Note: the PDK is modified. The flow below ran on IHP SG13G2 with a modified .lib file, in which the cells' delays, pin capacitances and power were randomly rescaled. The results are therefore not those of the original IHP SG13G2. The other PDK files (.lef, .gds, wire RC) are unchanged.

File: src/rtl/fetch_sequencer_if.sv
// Instruction-bus, downstream-slot and redirect signals of the fetch sequencer.
// master is the sequencer's view, slave is the bus/slice/CP0 side.
interface fetch_sequencer_if;
    logic        ireq_valid;
    logic [31:0] ireq_addr;
    logic        iresp_addr_ok;
    logic        iresp_data_ok;
    logic [31:0] iresp_data;
    logic        out_valid;
    logic        out_ready;
    logic [31:0] out_pc;
    logic [31:0] out_instr;
    logic        out_delay_slot;
    logic        out_addr_invalid;
    logic        out_interrupt;
    logic        int_pending;
    logic        br_valid;
    logic [31:0] br_target;
    logic        flush_valid;
    logic [31:0] flush_pc;

    modport master (
        output ireq_valid, ireq_addr, out_valid, out_pc, out_instr,
               out_delay_slot, out_addr_invalid, out_interrupt,
        input  iresp_addr_ok, iresp_data_ok, iresp_data, out_ready,
               int_pending, br_valid, br_target, flush_valid, flush_pc
    );

    modport slave (
        input  ireq_valid, ireq_addr, out_valid, out_pc, out_instr,
               out_delay_slot, out_addr_invalid, out_interrupt,
        output iresp_addr_ok, iresp_data_ok, iresp_data, out_ready,
               int_pending, br_valid, br_target, flush_valid, flush_pc
    );
endinterface

File: src/rtl/fetch_sequencer.sv
// Fetch-stage controller: owns the PC, issues one bus request at a time, holds the
// fetched slot until downstream takes it, and applies branch and flush redirects.
module fetch_sequencer #(
    parameter logic [31:0] RESET_PC = 32'hbfc0_0000,
    parameter logic [31:0] PC_STEP  = 32'd4
) (
    input logic               clk,
    input logic               resetn,
    fetch_sequencer_if.master bus
);
    typedef enum logic [2:0] {S_IDLE, S_REQ, S_WAIT, S_HOLD, S_DRAIN} state_t;

    state_t      r_state, w_next;
    logic [31:0] r_pc, r_br_tgt, r_out_pc, r_out_instr;
    logic        r_delay, r_br_pend, r_out_ai;
    logic        w_aligned, w_flush, w_br_take;
    logic        w_hs, w_load_bus, w_load_bad, w_ireq_valid, w_out_valid;

    assign w_aligned = (r_pc[1:0] == 2'b00);
    assign w_flush   = bus.flush_valid && (r_state != S_IDLE);
    // A branch reported for the delay slot itself is not a new branch.
    assign w_br_take = bus.br_valid && !r_br_pend;

    always_ff @(posedge clk or negedge resetn) begin
        if (!resetn) r_state <= S_IDLE;
        else         r_state <= w_next;
    end

    always_comb begin
        w_next       = r_state;
        w_hs         = 1'b0;
        w_load_bus   = 1'b0;
        w_load_bad   = 1'b0;
        w_ireq_valid = 1'b0;
        w_out_valid  = 1'b0;
        case (r_state)
            S_IDLE: w_next = S_REQ;
            S_REQ: begin
                w_ireq_valid = w_aligned;
                if (w_flush) begin
                    // An address already accepted must have its response drained.
                    w_next = (w_aligned && bus.iresp_addr_ok) ? S_DRAIN : S_REQ;
                end else if (!w_aligned) begin
                    w_load_bad = 1'b1;
                    w_next     = S_HOLD;
                end else if (bus.iresp_addr_ok) begin
                    w_next = S_WAIT;
                end
            end
            S_WAIT: begin
                if (w_flush) begin
                    w_next = bus.iresp_data_ok ? S_REQ : S_DRAIN;
                end else if (bus.iresp_data_ok) begin
                    w_load_bus = 1'b1;
                    w_next     = S_HOLD;
                end
            end
            S_HOLD: begin
                w_out_valid = 1'b1;
                if (w_flush) begin
                    w_next = S_REQ;
                end else if (bus.out_ready) begin
                    w_hs   = 1'b1;
                    w_next = S_REQ;
                end
            end
            S_DRAIN: begin
                if (bus.iresp_data_ok) w_next = S_REQ;
            end
            default: w_next = S_IDLE;
        endcase
    end

    always_ff @(posedge clk or negedge resetn) begin
        if (!resetn) begin
            r_pc        <= RESET_PC;
            r_delay     <= 1'b0;
            r_br_pend   <= 1'b0;
            r_br_tgt    <= '0;
            r_out_pc    <= '0;
            r_out_instr <= '0;
            r_out_ai    <= 1'b0;
        end else begin
            if (w_flush) begin
                r_pc      <= bus.flush_pc;
                r_delay   <= 1'b0;
                r_br_pend <= 1'b0;
            end else if (w_hs) begin
                // The redirect lands only after the delay slot has been handed over.
                r_pc      <= r_br_pend ? r_br_tgt : r_pc + PC_STEP;
                r_delay   <= w_br_take;
                r_br_pend <= w_br_take;
                if (w_br_take) r_br_tgt <= bus.br_target;
            end
            if (w_load_bus) begin
                r_out_pc    <= r_pc;
                r_out_instr <= bus.iresp_data;
                r_out_ai    <= 1'b0;
            end else if (w_load_bad) begin
                r_out_pc    <= r_pc;
                r_out_instr <= '0;
                r_out_ai    <= 1'b1;
            end
        end
    end

    assign bus.ireq_valid       = w_ireq_valid;
    assign bus.ireq_addr        = r_pc;
    assign bus.out_valid        = w_out_valid;
    assign bus.out_pc           = r_out_pc;
    assign bus.out_instr        = r_out_instr;
    assign bus.out_delay_slot   = r_delay;
    assign bus.out_addr_invalid = r_out_ai;
    assign bus.out_interrupt    = bus.int_pending & w_out_valid;
endmodule

File: src/flat_wrapper.sv
// flat-port wrapper written by rule: the top's interface ports become plain ports
module fetch_sequencer_flat 
#(
    parameter logic [31:0] RESET_PC = 32'hbfc0_0000,
    parameter logic [31:0] PC_STEP  = 32'd4
)
  (clk, resetn, bus_ireq_valid, bus_ireq_addr, bus_out_valid, bus_out_pc, bus_out_instr, bus_out_delay_slot, bus_out_addr_invalid, bus_out_interrupt, bus_iresp_addr_ok, bus_iresp_data_ok, bus_iresp_data, bus_out_ready, bus_int_pending, bus_br_valid, bus_br_target, bus_flush_valid, bus_flush_pc);
  fetch_sequencer_if bus_i ();
  input logic clk;
  input logic resetn;
  output wire logic [$bits(bus_i.ireq_valid)-1:0] bus_ireq_valid;
  output wire logic [$bits(bus_i.ireq_addr)-1:0] bus_ireq_addr;
  output wire logic [$bits(bus_i.out_valid)-1:0] bus_out_valid;
  output wire logic [$bits(bus_i.out_pc)-1:0] bus_out_pc;
  output wire logic [$bits(bus_i.out_instr)-1:0] bus_out_instr;
  output wire logic [$bits(bus_i.out_delay_slot)-1:0] bus_out_delay_slot;
  output wire logic [$bits(bus_i.out_addr_invalid)-1:0] bus_out_addr_invalid;
  output wire logic [$bits(bus_i.out_interrupt)-1:0] bus_out_interrupt;
  input wire logic [$bits(bus_i.iresp_addr_ok)-1:0] bus_iresp_addr_ok;
  input wire logic [$bits(bus_i.iresp_data_ok)-1:0] bus_iresp_data_ok;
  input wire logic [$bits(bus_i.iresp_data)-1:0] bus_iresp_data;
  input wire logic [$bits(bus_i.out_ready)-1:0] bus_out_ready;
  input wire logic [$bits(bus_i.int_pending)-1:0] bus_int_pending;
  input wire logic [$bits(bus_i.br_valid)-1:0] bus_br_valid;
  input wire logic [$bits(bus_i.br_target)-1:0] bus_br_target;
  input wire logic [$bits(bus_i.flush_valid)-1:0] bus_flush_valid;
  input wire logic [$bits(bus_i.flush_pc)-1:0] bus_flush_pc;
  assign bus_ireq_valid = bus_i.ireq_valid;
  assign bus_ireq_addr = bus_i.ireq_addr;
  assign bus_out_valid = bus_i.out_valid;
  assign bus_out_pc = bus_i.out_pc;
  assign bus_out_instr = bus_i.out_instr;
  assign bus_out_delay_slot = bus_i.out_delay_slot;
  assign bus_out_addr_invalid = bus_i.out_addr_invalid;
  assign bus_out_interrupt = bus_i.out_interrupt;
  assign bus_i.iresp_addr_ok = bus_iresp_addr_ok;
  assign bus_i.iresp_data_ok = bus_iresp_data_ok;
  assign bus_i.iresp_data = bus_iresp_data;
  assign bus_i.out_ready = bus_out_ready;
  assign bus_i.int_pending = bus_int_pending;
  assign bus_i.br_valid = bus_br_valid;
  assign bus_i.br_target = bus_br_target;
  assign bus_i.flush_valid = bus_flush_valid;
  assign bus_i.flush_pc = bus_flush_pc;
  fetch_sequencer #(.RESET_PC(RESET_PC), .PC_STEP(PC_STEP)) u_core (.clk(clk), .resetn(resetn), .bus(bus_i));
endmodule
File: config.mk
export PLATFORM = ihp-sg13g2
export DESIGN_NAME = fetch_sequencer_flat
export DESIGN_NICKNAME = d
export VERILOG_FILES = /design/src/rtl/fetch_sequencer_if.sv /design/src/rtl/fetch_sequencer.sv /design/src/flat_wrapper.sv
export SDC_FILE = /design/constraint.sdc
export NUM_CORES = 1
export LEC_CHECK = 0
export BUFFER_PORTS_ARGS = -buffer_cell sg13g2_buf_4
export CAP_MARGIN = 20
export CELL_PAD_IN_SITES_DETAIL_PLACEMENT = 2
export CELL_PAD_IN_SITES_GLOBAL_PLACEMENT = 2
export CORE_MARGIN = 20
export CORE_UTILIZATION = 38
export DETAILED_ROUTE_END_ITERATION = 8
export GPL_TIMING_DRIVEN = 1
export LIB_FILES = /design/modified/sg13g2_stdcell_typ_1p20V_25C.lib
export PLACE_DENSITY = 0.9
export SYNTH_ARGS = -nofsm -noshare
export SYNTH_HDL_FRONTEND = slang
export SYNTH_SLANG_ARGS = --single-unit
File: constraint.sdc
create_clock -name clk -period 2.1 [get_ports clk]
set_input_delay 0.42 -clock clk [delete_from_list [all_inputs] [get_ports clk]]
set_output_delay 0.42 -clock clk [all_outputs]
set_load 0.005 [all_outputs]
File: ihp-sg13g2_excerpts/config.mk
# From ihp-sg13g2/config.mk (excerpt)
# The design's config.mk overrides what is set with ?=.
export DONT_USE_CELLS += \
sg13g2_lgcp_1 \
sg13g2_sighold \
sg13g2_slgcp_1 \
sg13g2_dfrbp_2
export IO_PLACER_V ?= Metal2
export IO_PLACER_H ?= Metal3
export CORE_MARGIN ?= 17.5
export PLACE_DENSITY ?= 0.65
export MIN_ROUTING_LAYER    ?= Metal2
export MAX_ROUTING_LAYER    ?= Metal5
File: ihp-sg13g2_excerpts/tech.lef
# From ihp-sg13g2/lef/sg13g2_tech.lef (excerpt)
LAYER Metal1
  TYPE ROUTING ;
  DIRECTION HORIZONTAL ;
  PITCH 0.42 ;
  WIDTH 0.16 ;
END Metal1
LAYER Metal2
  TYPE ROUTING ;
  DIRECTION VERTICAL ;
  PITCH 0.48 ;
  WIDTH 0.20 ;
END Metal2
LAYER Metal3
  TYPE ROUTING ;
  DIRECTION HORIZONTAL ;
  PITCH 0.42 ;
  WIDTH 0.20 ;
END Metal3
LAYER Metal4
  TYPE ROUTING ;
  DIRECTION VERTICAL ;
  PITCH 0.48 ;
  WIDTH 0.20 ;
END Metal4
LAYER Metal5
  TYPE ROUTING ;
  DIRECTION HORIZONTAL ;
  PITCH 0.42 ;
  WIDTH 0.20 ;
END Metal5
# From ihp-sg13g2/lef/sg13g2_stdcell.lef (excerpt)
SITE CoreSite
  CLASS CORE ;
  SIZE 0.48 BY 3.78 ;
END CoreSite
File: ihp-sg13g2_excerpts/setRC.tcl
# From ihp-sg13g2/setRC.tcl (excerpt)
# Resistance in kohm and capacitance in pF, per um of wire. Final timing uses extracted values instead.
set_layer_rc -layer Metal2 -resistance 2.53519E-03 -capacitance 1.69121E-04
set_layer_rc -layer Metal3 -resistance 1.54329E-03 -capacitance 1.82832E-04
set_layer_rc -layer Metal4 -resistance 6.31424E-04 -capacitance 1.66454E-04
set_layer_rc -layer Metal5 -resistance 6.84051E-04 -capacitance 8.57431E-05
set_wire_rc -signal -resistance 2.07259E-03 -capacitance 1.73072E-04
set_wire_rc -clock -resistance 2.48603E-03 -capacitance 1.44812E-04
File: ihp-sg13g2_excerpts/modified/cells.lib
/* modified .lib (not the original values) */
/* An excerpt, not the whole library; the values are the modified ones that the flow read. It holds,
   for a selection of cell families, the type with the most total area after synthesis. Some cells
   of the worst setup path after layout are included. Delay tables are given for some arcs of that
   path, cut to the rows and columns near its slews and loads. Where several tables fit an arc's
   edges, the slowest sets its delay; tables that set no delay on this path are left out. The other
   tables are samples, cut to their first index points. Everything else is left out. */
/* /design/modified/sg13g2_stdcell_typ_1p20V_25C.lib (modified) */
library (sg13g2_stdcell_typ_1p20V_25C) {
  delay_model : table_lookup;
  capacitive_load_unit (1,pf);
  leakage_power_unit : "1pW";
  time_unit : "1ns";
  voltage_unit : "1V";
  nom_voltage : 1.2;
  power_lut_template (POWER_7x7ds1) {
    variable_1 : input_transition_time;
    variable_2 : total_output_net_capacitance;
  }
  lu_table_template (TIMING_DELAY_7x7ds1) {
    variable_1 : input_net_transition;
    variable_2 : total_output_net_capacitance;
  }
  power_lut_template (passive_POWER_7x1ds1) {
    variable_1 : input_transition_time;
  }
  cell (sg13g2_a22oi_1) {
    area : 10.8486;
    cell_leakage_power : 179.136;
    pin (Y) {
      direction : "output";
      function : "!((A1*A2)+(B1*B2))";
      timing () {
        related_pin : "B1";
        timing_sense : negative_unate;
        timing_type : combinational;
        when : "(A1 * !A2)";
        cell_fall (TIMING_DELAY_7x7ds1) {
          index_1 ("0.0966, 0.174");
          index_2 ("0.001, 0.0234");
          values ( \
            "0.0403458, 0.105261", \
            "0.0500648, 0.124841" \
          );
        }
      }
      internal_power () {
        related_pin : "B2";
        rise_power (POWER_7x7ds1) {
          index_1 ("0.0186, 0.0966");
          index_2 ("0.001, 0.0234, 0.039");
          values ( \
            "0.00160567, 0.00175729, 0.00174997", \
            "0.00144136, 0.00161699, 0.00165448" \
          );
        }
      }
    }
    pin (A1) {
      direction : "input";
      capacitance : 0.00279325;
    }
    pin (A2) {
      direction : "input";
      capacitance : 0.00278612;
    }
    pin (B1) {
      direction : "input";
      capacitance : 0.00273408;
    }
    pin (B2) {
      direction : "input";
      capacitance : 0.00271385;
    }
  }
  cell (sg13g2_and2_1) {
    area : 9.072;
    cell_leakage_power : 130.73;
    pin (X) {
      direction : "output";
      function : "(A*B)";
      timing () {
        related_pin : "A";
        timing_sense : positive_unate;
        timing_type : combinational;
        cell_rise (TIMING_DELAY_7x7ds1) {
          index_1 ("0.0186, 0.0966");
          index_2 ("0.001, 0.0234");
          values ( \
            "0.0576788, 0.117521", \
            "0.0856839, 0.146373" \
          );
        }
      }
    }
    pin (A) {
      direction : "input";
      capacitance : 0.00274596;
    }
    pin (B) {
      direction : "input";
      capacitance : 0.00273901;
    }
  }
  cell (sg13g2_buf_1) {
    area : 7.2576;
    pin (X) {
      direction : "output";
      function : "A";
      timing () {
        related_pin : "A";
        timing_sense : positive_unate;
        timing_type : combinational;
        cell_rise (TIMING_DELAY_7x7ds1) {
          index_1 ("0.0186, 0.0966, 0.174, 0.3294");
          index_2 ("0.0234, 0.039, 0.0648, 0.108");
          values ( \
            "0.100324, 0.138235, 0.200813, 0.305343", \
            "0.129828, 0.167801, 0.23028, 0.334971", \
            "0.148578, 0.186478, 0.249063, 0.353613", \
            "0.176352, 0.214182, 0.276483, 0.380911" \
          );
        }
      }
    }
    pin (A) {
      direction : "input";
      capacitance : 0.00194652;
    }
  }
  cell (sg13g2_buf_2) {
    area : 9.072;
    cell_leakage_power : 183.36;
    pin (X) {
      direction : "output";
      function : "A";
    }
    pin (A) {
      direction : "input";
      capacitance : 0.00225256;
    }
  }
  cell (sg13g2_dfrbpq_1) {
    area : 48.9888;
    cell_leakage_power : 484.99;
    pin (Q) {
      direction : "output";
      function : "IQ";
      timing () {
        related_pin : "CLK";
        timing_sense : non_unate;
        timing_type : rising_edge;
        cell_rise (TIMING_DELAY_7x7ds1) {
          index_1 ("0.0186, 0.0966, 0.174");
          index_2 ("0.001, 0.0234, 0.039");
          values ( \
            "0.0844085, 0.11964, 0.143031", \
            "0.104697, 0.140239, 0.163692", \
            "0.118558, 0.154035, 0.177482" \
          );
        }
      }
    }
    pin (CLK) {
      direction : "input";
      capacitance : 0.00227114;
      internal_power () {
        rise_power (passive_POWER_7x1ds1) {
          index_1 ("0.0186, 0.0966, 0.174");
          values ( \
            "0.00950025, 0.00916803, 0.00919073" \
          );
        }
      }
    }
    pin (D) {
      direction : "input";
      capacitance : 0.00116409;
    }
    pin (RESET_B) {
      direction : "input";
      capacitance : 0.00417106;
    }
    ff (IQ,IQN) {
      clear : "RESET_B'";
      clocked_on : "CLK";
      next_state : "D";
    }
  }
  cell (sg13g2_inv_1) {
    area : 5.4432;
    cell_leakage_power : 59.223;
    pin (Y) {
      direction : "output";
      function : "!(A)";
      timing () {
        related_pin : "A";
        timing_sense : negative_unate;
        timing_type : combinational;
        cell_rise (TIMING_DELAY_7x7ds1) {
          index_1 ("0.0186, 0.0966, 0.174");
          index_2 ("0.001, 0.0234");
          values ( \
            "0.0160405, 0.0662196", \
            "0.0310701, 0.0993556", \
            "0.0385783, 0.125603" \
          );
        }
      }
    }
    pin (A) {
      direction : "input";
      capacitance : 0.00240866;
    }
  }
  cell (sg13g2_mux2_1) {
    area : 18.144;
    cell_leakage_power : 236.485;
    pin (X) {
      direction : "output";
      function : "(!S*A0)+(S*A1)";
      timing () {
        related_pin : "A0";
        timing_sense : positive_unate;
        timing_type : combinational;
        cell_rise (TIMING_DELAY_7x7ds1) {
          index_1 ("0.0186, 0.0966");
          index_2 ("0.001, 0.0234");
          values ( \
            "0.0552114, 0.104564", \
            "0.0800298, 0.129615" \
          );
        }
      }
      internal_power () {
        related_pin : "S";
        rise_power (POWER_7x7ds1) {
          index_1 ("0.0186, 0.0966, 0.174");
          index_2 ("0.001, 0.0234, 0.039");
          values ( \
            "0.00471992, 0.00491783, 0.00493213", \
            "0.00467242, 0.0048603, 0.00489067", \
            "0.0046562, 0.00480726, 0.00483929" \
          );
        }
      }
    }
    pin (A0) {
      direction : "input";
      capacitance : 0.00278055;
    }
    pin (A1) {
      direction : "input";
      capacitance : 0.00288461;
    }
    pin (S) {
      direction : "input";
      capacitance : 0.00505031;
    }
  }
  cell (sg13g2_nand2_1) {
    area : 7.2576;
    cell_leakage_power : 63.3716;
    pin (Y) {
      direction : "output";
      function : "!(A*B)";
      timing () {
        related_pin : "A";
        timing_sense : negative_unate;
        timing_type : combinational;
        cell_rise (TIMING_DELAY_7x7ds1) {
          index_1 ("0.0186, 0.0966, 0.174");
          index_2 ("0.001, 0.0234");
          values ( \
            "0.0149939, 0.0573278", \
            "0.0288457, 0.0854786", \
            "0.0357583, 0.107783" \
          );
        }
      }
    }
    pin (A) {
      direction : "input";
      capacitance : 0.00294365;
    }
    pin (B) {
      direction : "input";
      capacitance : 0.00303768;
    }
  }
  cell (sg13g2_nor2_1) {
    area : 7.2576;
    cell_leakage_power : 53.9003;
    pin (Y) {
      direction : "output";
      function : "!(A+B)";
      timing () {
        related_pin : "A";
        timing_sense : negative_unate;
        timing_type : combinational;
        cell_rise (TIMING_DELAY_7x7ds1) {
          index_1 ("0.0186, 0.0966");
          index_2 ("0.0648, 0.108, 0.18");
          values ( \
            "0.209548, 0.336131, 0.547021", \
            "0.225881, 0.352623, 0.563596" \
          );
        }
      }
    }
    pin (A) {
      direction : "input";
      capacitance : 0.00322312;
    }
    pin (B) {
      direction : "input";
      capacitance : 0.0030942;
    }
  }
  cell (sg13g2_o21ai_1) {
    area : 9.072;
    cell_leakage_power : 117.775;
    pin (Y) {
      direction : "output";
      function : "!((A1+A2)*B1)";
      timing () {
        related_pin : "A1";
        timing_sense : negative_unate;
        timing_type : combinational;
        cell_rise (TIMING_DELAY_7x7ds1) {
          index_1 ("0.0186, 0.0966, 0.174");
          index_2 ("0.001, 0.0234, 0.039");
          values ( \
            "0.0401049, 0.134176, 0.19859", \
            "0.057209, 0.153619, 0.218203", \
            "0.0683304, 0.170259, 0.235079" \
          );
        }
      }
    }
    pin (A1) {
      direction : "input";
      capacitance : 0.00401214;
    }
    pin (A2) {
      direction : "input";
      capacitance : 0.00397531;
    }
    pin (B1) {
      direction : "input";
      capacitance : 0.00381946;
    }
  }
  cell (sg13g2_or4_1) {
    area : 14.5152;
    cell_leakage_power : 78.1887;
    pin (X) {
      direction : "output";
      function : "(A+B+C+D)";
      timing () {
        related_pin : "A";
        timing_sense : positive_unate;
        timing_type : combinational;
        cell_rise (TIMING_DELAY_7x7ds1) {
          index_1 ("0.0186, 0.0966, 0.174");
          index_2 ("0.001, 0.0234, 0.039");
          values ( \
            "0.0587685, 0.119356, 0.157797", \
            "0.0962481, 0.156703, 0.195157", \
            "0.122147, 0.183676, 0.22199" \
          );
        }
      }
    }
    pin (A) {
      direction : "input";
      capacitance : 0.00315718;
    }
    pin (B) {
      direction : "input";
      capacitance : 0.00304652;
    }
    pin (C) {
      direction : "input";
      capacitance : 0.00300656;
    }
    pin (D) {
      direction : "input";
      capacitance : 0.00290639;
    }
  }
  cell (sg13g2_xnor2_1) {
    area : 14.5152;
    cell_leakage_power : 175.29;
    pin (Y) {
      direction : "output";
      function : "!(A^B)";
      timing () {
        related_pin : "A";
        timing_sense : non_unate;
        timing_type : combinational;
        cell_rise (TIMING_DELAY_7x7ds1) {
          index_1 ("0.0186, 0.0966");
          index_2 ("0.001, 0.0234, 0.039");
          values ( \
            "0.0271981, 0.0932075, 0.138174", \
            "0.0409689, 0.109291, 0.15444" \
          );
        }
      }
    }
    pin (A) {
      direction : "input";
      capacitance : 0.00455365;
    }
    pin (B) {
      direction : "input";
      capacitance : 0.00412153;
    }
  }
}
The following results are with the modified .lib, not the original.
# After elaboration in Yosys (flattened, before gate mapping)
# Cells that the tools add are included.
dict set report op_classes {
  addsub 1
  eq_ne 8
  mux 33
  bitwise 2
  reduce_logical 11
}
# operator count
set ops {}
lappend ops {{2-to-1 mux 32 bit} 7}
lappend ops {{adder 32 x 3 -> 32 bit (second input constant)} 1}
lappend ops {{2-to-1 mux 3 bit} 10}
lappend ops {{2-to-1 mux 1 bit} 15}
lappend ops {{case mux 3 bit (5 select lines)} 1}
lappend ops {{== test 3 x 2 -> 1 bit (second input constant)} 2}
lappend ops {{!= test 3 x 2 -> 1 bit (second input constant)} 2}
lappend ops {{!= test 4 bit (second input constant)} 1}
lappend ops {{AND reduction 4 bit} 1}
lappend ops {{nonzero test 2 bit} 2}
lappend ops {{== test 3 x 1 -> 1 bit (second input constant)} 1}
lappend ops {{== test 3 bit (second input constant)} 1}
lappend ops {{logical AND 1 bit} 3}
lappend ops {{logical NOT 3 bit} 1}
lappend ops {{AND reduction 3 bit} 1}
lappend ops {{nonzero test 3 bit} 1}
lappend ops {{logical NOT 2 bit} 1}
lappend ops {{!= test 2 bit (second input constant)} 1}
lappend ops {{bitwise AND 1 bit} 1}
lappend ops {{logical NOT 1 bit} 1}
lappend ops {{NOT 1 bit} 1}
dict set report totals {
  reg_bits 133
  out_inout_bits 101
  elab_cells 62
}

# Logic depth before layout (Yosys ltp)
dict set report logic_depth {
  word_depth 6
  ltp_mapped 9
}

# Worst setup path before layout
# Ideal clock, no wire load.
dict set report synth_path {
  kind {in2reg}
  start {input port bus_flush_valid}
  end {register u_core.r_br_tgt[13]}
  setup_ns 0.064
  t_arrival_ns 1.023
  t_required_ns 2.036
  path_slack_ns 1.013
  stages 7
  cell_sequence {buf_2 > or4_1 > buf_4 > nor2_1 > buf_8 > buf_8 > mux2_1}
}
dict set report synth_between {
  elab_chain_len 4
  elab_cells_between_ends 5
  classes_between {2 x mux; 1 x bitwise; 2 x reduce/logical}
}
# item line_no
set synth_lines {}
lappend synth_lines {{start, declared} flat_wrapper.sv:26} ;# input wire logic [$bits(bus_i.flush_valid)-1:0] bus_flush_valid;
lappend synth_lines {{logical AND 1 bit (*)} fetch_sequencer.sv:20} ;# assign w_flush = bus.flush_valid && (r_state != S_IDLE);
lappend synth_lines {{2-to-1 mux 1 bit} fetch_sequencer.sv:60} ;# if (w_flush) begin
lappend synth_lines {{2-to-1 mux 1 bit} fetch_sequencer.sv:36} ;# case (r_state)
lappend synth_lines {{AND reduction 3 bit (no line) (*)} -}
lappend synth_lines {{end signal, assigned} fetch_sequencer.sv:93} ;# if (w_br_take) r_br_tgt <= bus.br_target;
lappend synth_lines {{end, declared} fetch_sequencer.sv:14} ;# logic [31:0] r_pc, r_br_tgt, r_out_pc, r_out_instr;
# Mark *: on every way between the ends. The rest lies on a longest branch, timed or not.
# A chain may end at the register's enable or synchronous reset.

# Worst setup path in the final report
dict set report layout_path {
  start {input port bus_flush_valid}
  end {register u_core.r_out_instr[30], in the netlist u_core.bus.out_instr[30]}
}
dict set report layout_between {
  elab_chain_len 4
  elab_cells_between_ends 7
  classes_between {5 x mux; 2 x reduce/logical}
}
# item line_no
set layout_lines {}
lappend layout_lines {{logical AND 1 bit (*)} fetch_sequencer.sv:20}
lappend layout_lines {{2-to-1 mux 1 bit, on equally long branches} {fetch_sequencer.sv:51, fetch_sequencer.sv:40}}
lappend layout_lines {{2-to-1 mux 1 bit} fetch_sequencer.sv:36}
lappend layout_lines {{2-to-1 mux 32 bit or nonzero test 2 bit (tied branches)} -}
lappend layout_lines {{end signal, assigned} fetch_sequencer.sv:97} ;# r_out_instr <= bus.iresp_data;
lappend layout_lines {{end, declared} fetch_sequencer.sv:14}
# Marked as above.

# Use of the excerpt's cells after synthesis
# cell count area_um2
set synth_cells_by_type {}
lappend synth_cells_by_type {dfrbpq_1 133 6515.5}
lappend synth_cells_by_type {mux2_1 70 1270.1}
lappend synth_cells_by_type {a22oi_1 42 455.6}
lappend synth_cells_by_type {nand2_1 55 399.2}
lappend synth_cells_by_type {o21ai_1 44 399.2}
lappend synth_cells_by_type {inv_1 57 310.3}
lappend synth_cells_by_type {buf_2 25 226.8}
lappend synth_cells_by_type {nor2_1 31 225.0}
lappend synth_cells_by_type {buf_1 20 145.2}
lappend synth_cells_by_type {xnor2_1 7 101.6}
lappend synth_cells_by_type {and2_1 11 99.8}
lappend synth_cells_by_type {or4_1 6 87.1}
lappend synth_cells_by_type {{types not in the excerpt (18)} 156 1761.8}
lappend synth_cells_by_type {total 657 11997.0}

# Worst setup path after layout, arc by arc
# Loads are pin plus wire capacitance. Wire resistance can move a delay away from a plain table lookup.
dict set report layout_path_start {
  kind {in2reg}
  port_arrival_ns 0.4200
}
# cell pins edge_in_out input_wire_delay_ns input_transition_ns output_load_pF cell_delay_ns out_arrival_ns
set layout_path_arcs {}
lappend layout_path_arcs {buf_4 {A to X} {rise to rise} 0.0001 0.0002 0.0377 0.0787 0.4988}
lappend layout_path_arcs {buf_1 {A to X} {rise to rise} 0.0008 0.0451 0.0401 0.1507 0.6503}
lappend layout_path_arcs {nor4_2 {B to Y} {rise to fall} 0.0003 0.1464 0.0466 0.0772 0.7278}
lappend layout_path_arcs {nor2_1 {A to Y} {fall to rise} 0.0009 0.0557 0.0679 0.2256 0.9543}
lappend layout_path_arcs {buf_2 {A to X} {rise to rise} 0.0013 0.2866 0.0244 0.1579 1.1134}
lappend layout_path_arcs {buf_1 {A to X} {rise to rise} 0.0005 0.0579 0.0366 0.1470 1.2609}
lappend layout_path_arcs {buf_1 {A to X} {rise to rise} 0.0007 0.1346 0.0371 0.1721 1.4337}
lappend layout_path_arcs {a22oi_1 {B1 to Y} {rise to fall} 0.0003 0.1364 0.0094 0.0716 1.5056}
lappend layout_path_arcs {inv_1 {A to Y} {fall to rise} 0.0002 0.0550 0.0093 0.0448 1.5505}
dict set report layout_path_end {
  t_arrival_ns 1.5506
  t_required_ns 2.3300
  path_slack_ns 0.7793
}

The following results are with the modified .lib, not the original.
==> results.md <==
- Outcome: complete, but fails checks
- Failing checks: fanout limit
- Final Cycle Share: 0.629
- Detailed Place HPWL: roughly 29 mm
- Post_cts resized: 0
- Crit path launch type: primary input
- Vias per cell: 6.57
- P&R area growth vs syn: 36.4%
- CP Capture Type: flop
- Reg clk slew, reported paths: 20 ps
- CTS hold repair buffers: 0
- Largest net degree at the start of global routing: 17
- GR Util Metal2: 0.269
- Post-DRT Antenna Nets: 0
- Grt Metal4 use: 0.00120
- Slew @ Worst Pin: 306 ps
- Top cells by area, synth: dfrbpq_1 (54%), mux2_1 (11%), a22oi_1 (3.8%)
- Crit path max-delay family: buffers and inverters
- GR peak layer: Metal2
- Die area: 47400 µm²
- Mapped cell area: 12000 µm²
- GR Util Metal3: 0.168
- Buffer depth of the longest clock path: 3
- Core area: about 30000 µm²
- Reg2reg start: u_core.r_state[2]$_DFFE_PN0P_
- Reg2Reg Capture Point: u_core.r_br_tgt[4]$_DFFE_PN0P_
- Initial Utilization: 0.390
- Ports: 205
- Final hold viol count: 0
- WL Metal2: about 20 mm
- CTS tree: built
- Insertion delay of the later-clocked pin in the worst-skew pair: roughly 300 ps
- Well Taps: 0
- CTS Buf Count: 49
- First-pass GRT wire length: approximately 56 mm
- CP endpoint: u_core.bus.out_instr[30]$_DFFE_PN0P_
- Hold Path Depth: 1
- Metal4 wire len: approximately 1.2 mm
- Diodes inserted: 0
- Number of DRC markers in iteration 0: 341
- First-pass iteration count of the detailed router: 4
- Final wirelength: about 38 mm
- Fmax: between 0.7 and 0.8 GHz
- Die width: 218 µm
- WL Metal3: 17.2 mm
- Most common cell on crit path: buf_1
- Row count: 46
- Worst min path class: reg -> reg
- Post-Synthesis Cells: 657
- Slowest CP cell: nor2_1
- GRT Total Usage: 0.107
- I/O Buffers: about 200
- Layout fillers: around 1800
- Crit path from: bus_flush_valid
- Routed WL per cell: roughly 41 µm
- LEAKAGE: 1310 nW
- RSZ-0062 raised after global routing: false
- Post-CTS setup buffer count: 0
- Synth top area share: 0.543
- Number of global-route vias before repair: 6588
- Setup TNS: 0 ps
- Sink Count: 133
- Pins Over Slew Limit: 0
- Netlist cell types: 30
- Max-slew headroom: 0.878
- Yosys top cell by area: dfrbpq_1
- Overflow after GRT: 0
- Worst R2R Path Depth: 6
- Max FO, Critical Path: 8
- Max IR drop VDD: 0.00679 V
- Synth warn: 1
- Die span in y: 218 µm
- Net count after synthesis: roughly 760
- Fin crit period: 1320 ps
- Most used DFF post-synth: dfrbpq_1
- Arr. time, crit path: 1550 ps
- Crit-path cells: buf_4, buf_1, nor4_2, nor2_1, buf_2, buf_1, buf_1, a22oi_1, inv_1
- Max-fanout violation count: 1
- Register-to-register setup slack: 820 ps
- Post-Place Worst Slack: 533 ps
- DRC Markers: 0
- Seq/Total Area, Yosys: 0.543
- Power Density: 589 nW/µm²
- Worst Path Required: 2330 ps
- Via Count: 6108
- H-tree Lvls: 5
- Clock root buffer master: buf_8
- Clock skew: 16.5 ps
- Max-capacitance violation count: 0
- Final #Nets: just over 1000
- WP depth: 9
- Post-synthesis average cell area: 18.3 µm²
- Crit path buffers/inverters: 6
- Share of cells above drive strength 1: 0.279
- Flops & latches, synth: 133
- Crit Path Class: in -> reg
- Setup violations, final: 0
- Largest stage delay, worst path: 230 ps
- Final WS setup: 779 ps
- Initial antenna violation count: 0
- Routability cong.: 0.592
==> routing by layer <==
layer,vias up,share of wire
Metal3,147,0.45
Metal1,2924,-
Metal5,-,0.0012
Metal4,5,0.031
Metal2,3032,0.52
==> worst min-delay path by stage <==
stage | startpoint | slack (ps) | end
2_1_floorplan | u_core.bus.ireq_addr[28]$_DFFE_PN1P_ | 140 | u_core.bus.out_pc[28]$_DFFE_PN0P_
3_3_place_gp | u_core.bus.ireq_addr[28]$_DFFE_PN1P_ | 140 | u_core.bus.out_pc[28]$_DFFE_PN0P_
3_5_place_dp | u_core.bus.ireq_addr[28]$_DFFE_PN1P_ | 140 | u_core.bus.out_pc[28]$_DFFE_PN0P_
4_1_cts | u_core.bus.ireq_addr[28]$_DFFE_PN1P_ | 140 | u_core.bus.out_pc[28]$_DFFE_PN0P_
5_1_grt | u_core.bus.ireq_addr[28]$_DFFE_PN1P_ | 160 | u_core.bus.out_pc[28]$_DFFE_PN0P_
6_report | u_core.bus.ireq_addr[28]$_DFFE_PN1P_ | 150 | u_core.bus.out_pc[28]$_DFFE_PN0P_
==> report_power, final <==
part | switching, W | internal [W] | total [W]
combinational | 0.00136 | 0.00101 | 0.00238
clock | 0.000870 | 0.00167 | 0.00254
sequential | 0.000598 | 0.00412 | 0.00472
total | 0.00283 | 0.00680 | 0.00964
==> registers in the layout, summed over array words and instances (netlist names) <==
register	flops
u_core.r_state	3
u_core.bus.out_pc	32
u_core.r_br_tgt	32
u_core.bus.out_delay_slot	1
u_core.bus.out_instr	32
u_core.bus.out_addr_invalid	1
u_core.bus.ireq_addr	32
==> cells by family (layout without fill, tap and decap cells) <==
group,after synthesis,after routing,synth area share
buffers and inverters,119,391,0.0827
XOR/XNOR,7,7,0.00847
multiplexers,70,70,0.106
flip-flops,133,133,0.543
AO/OA/AOI/OAI,136,136,0.115
AND/OR/NAND/NOR,192,192,0.145
==> synth_stat cells (12+ instances only) <==
| cell type | n |
|---|---|
| nor3_1 | 12 |
| dfrbpq_1 | 133 |
| mux2_1 | 70 |
| nor2_1 | 31 |
| inv_1 | 57 |
| buf_1 | 20 |
| nand2_1 | 55 |
| nand3_1 | 21 |
| a22oi_1 | 42 |
| nand4_1 | 13 |
| o21ai_1 | 44 |
| a21oi_1 | 31 |
| a21o_1 | 18 |
| buf_2 | 25 |
==> through the flow <==
step / hold WS [ps] / area (µm²) / utilization / std cells / power [W]
2_1_floorplan: 136 / 12000 / - / 657 / 0.00561
3_3_place_gp: 140 / 14800 / 0.482 / 875 / 0.00682
3_5_place_dp: 141 / 14800 / 0.482 / 875 / 0.00702
4_1_cts: 145 / 16400 / 0.531 / 929 / 0.00967
5_1_grt: 157 / 16400 / 0.531 / 929 / 0.0101
6_report: 147 / 16400 / 0.531 / 929 / 0.00964
==> cell type report <==
type                            instances  area, µm²  area share
Multi-Input combinational cell        405       4490       0.274
Timing Repair Buffer                  280       3520       0.215
Sequential cell                       133       6520       0.398
Clock buffer                           49       1500      0.0919
Inverter                               57        310      0.0190
Clock inverter                          5       27.2     0.00166
==> placed cells by master (no fill, tap or decap) <==
cell      netlist  routed
buf_2          25       3
nor2_1         31      31
a21oi_1        31      31
nand2_1        55      55
o21ai_1        44      44
dfrbpq_1      133     133
buf_8           7      33
a22oi_1        42      42
buf_1          20      73
or3_1           3       3
and3_2          1       1
and4_1          2       2
nor4_1          9       9
and2_1         11      11
or2_1           4       4
mux2_1         70      70
or4_1           6       6
nand3_1        21      21
buf_16          0      16
a21o_1         18      18
nor3_1         12      12
nand2b_1       11      11
inv_1          57      62
and3_1          6       6
nand4_1        13      13
nor2b_1         3       3
a221oi_1        1       1
buf_4          10     204
nor4_2          2       2
xnor2_1         7       7
nand3b_1        2       2
Power figures use the tool's default switching activity.
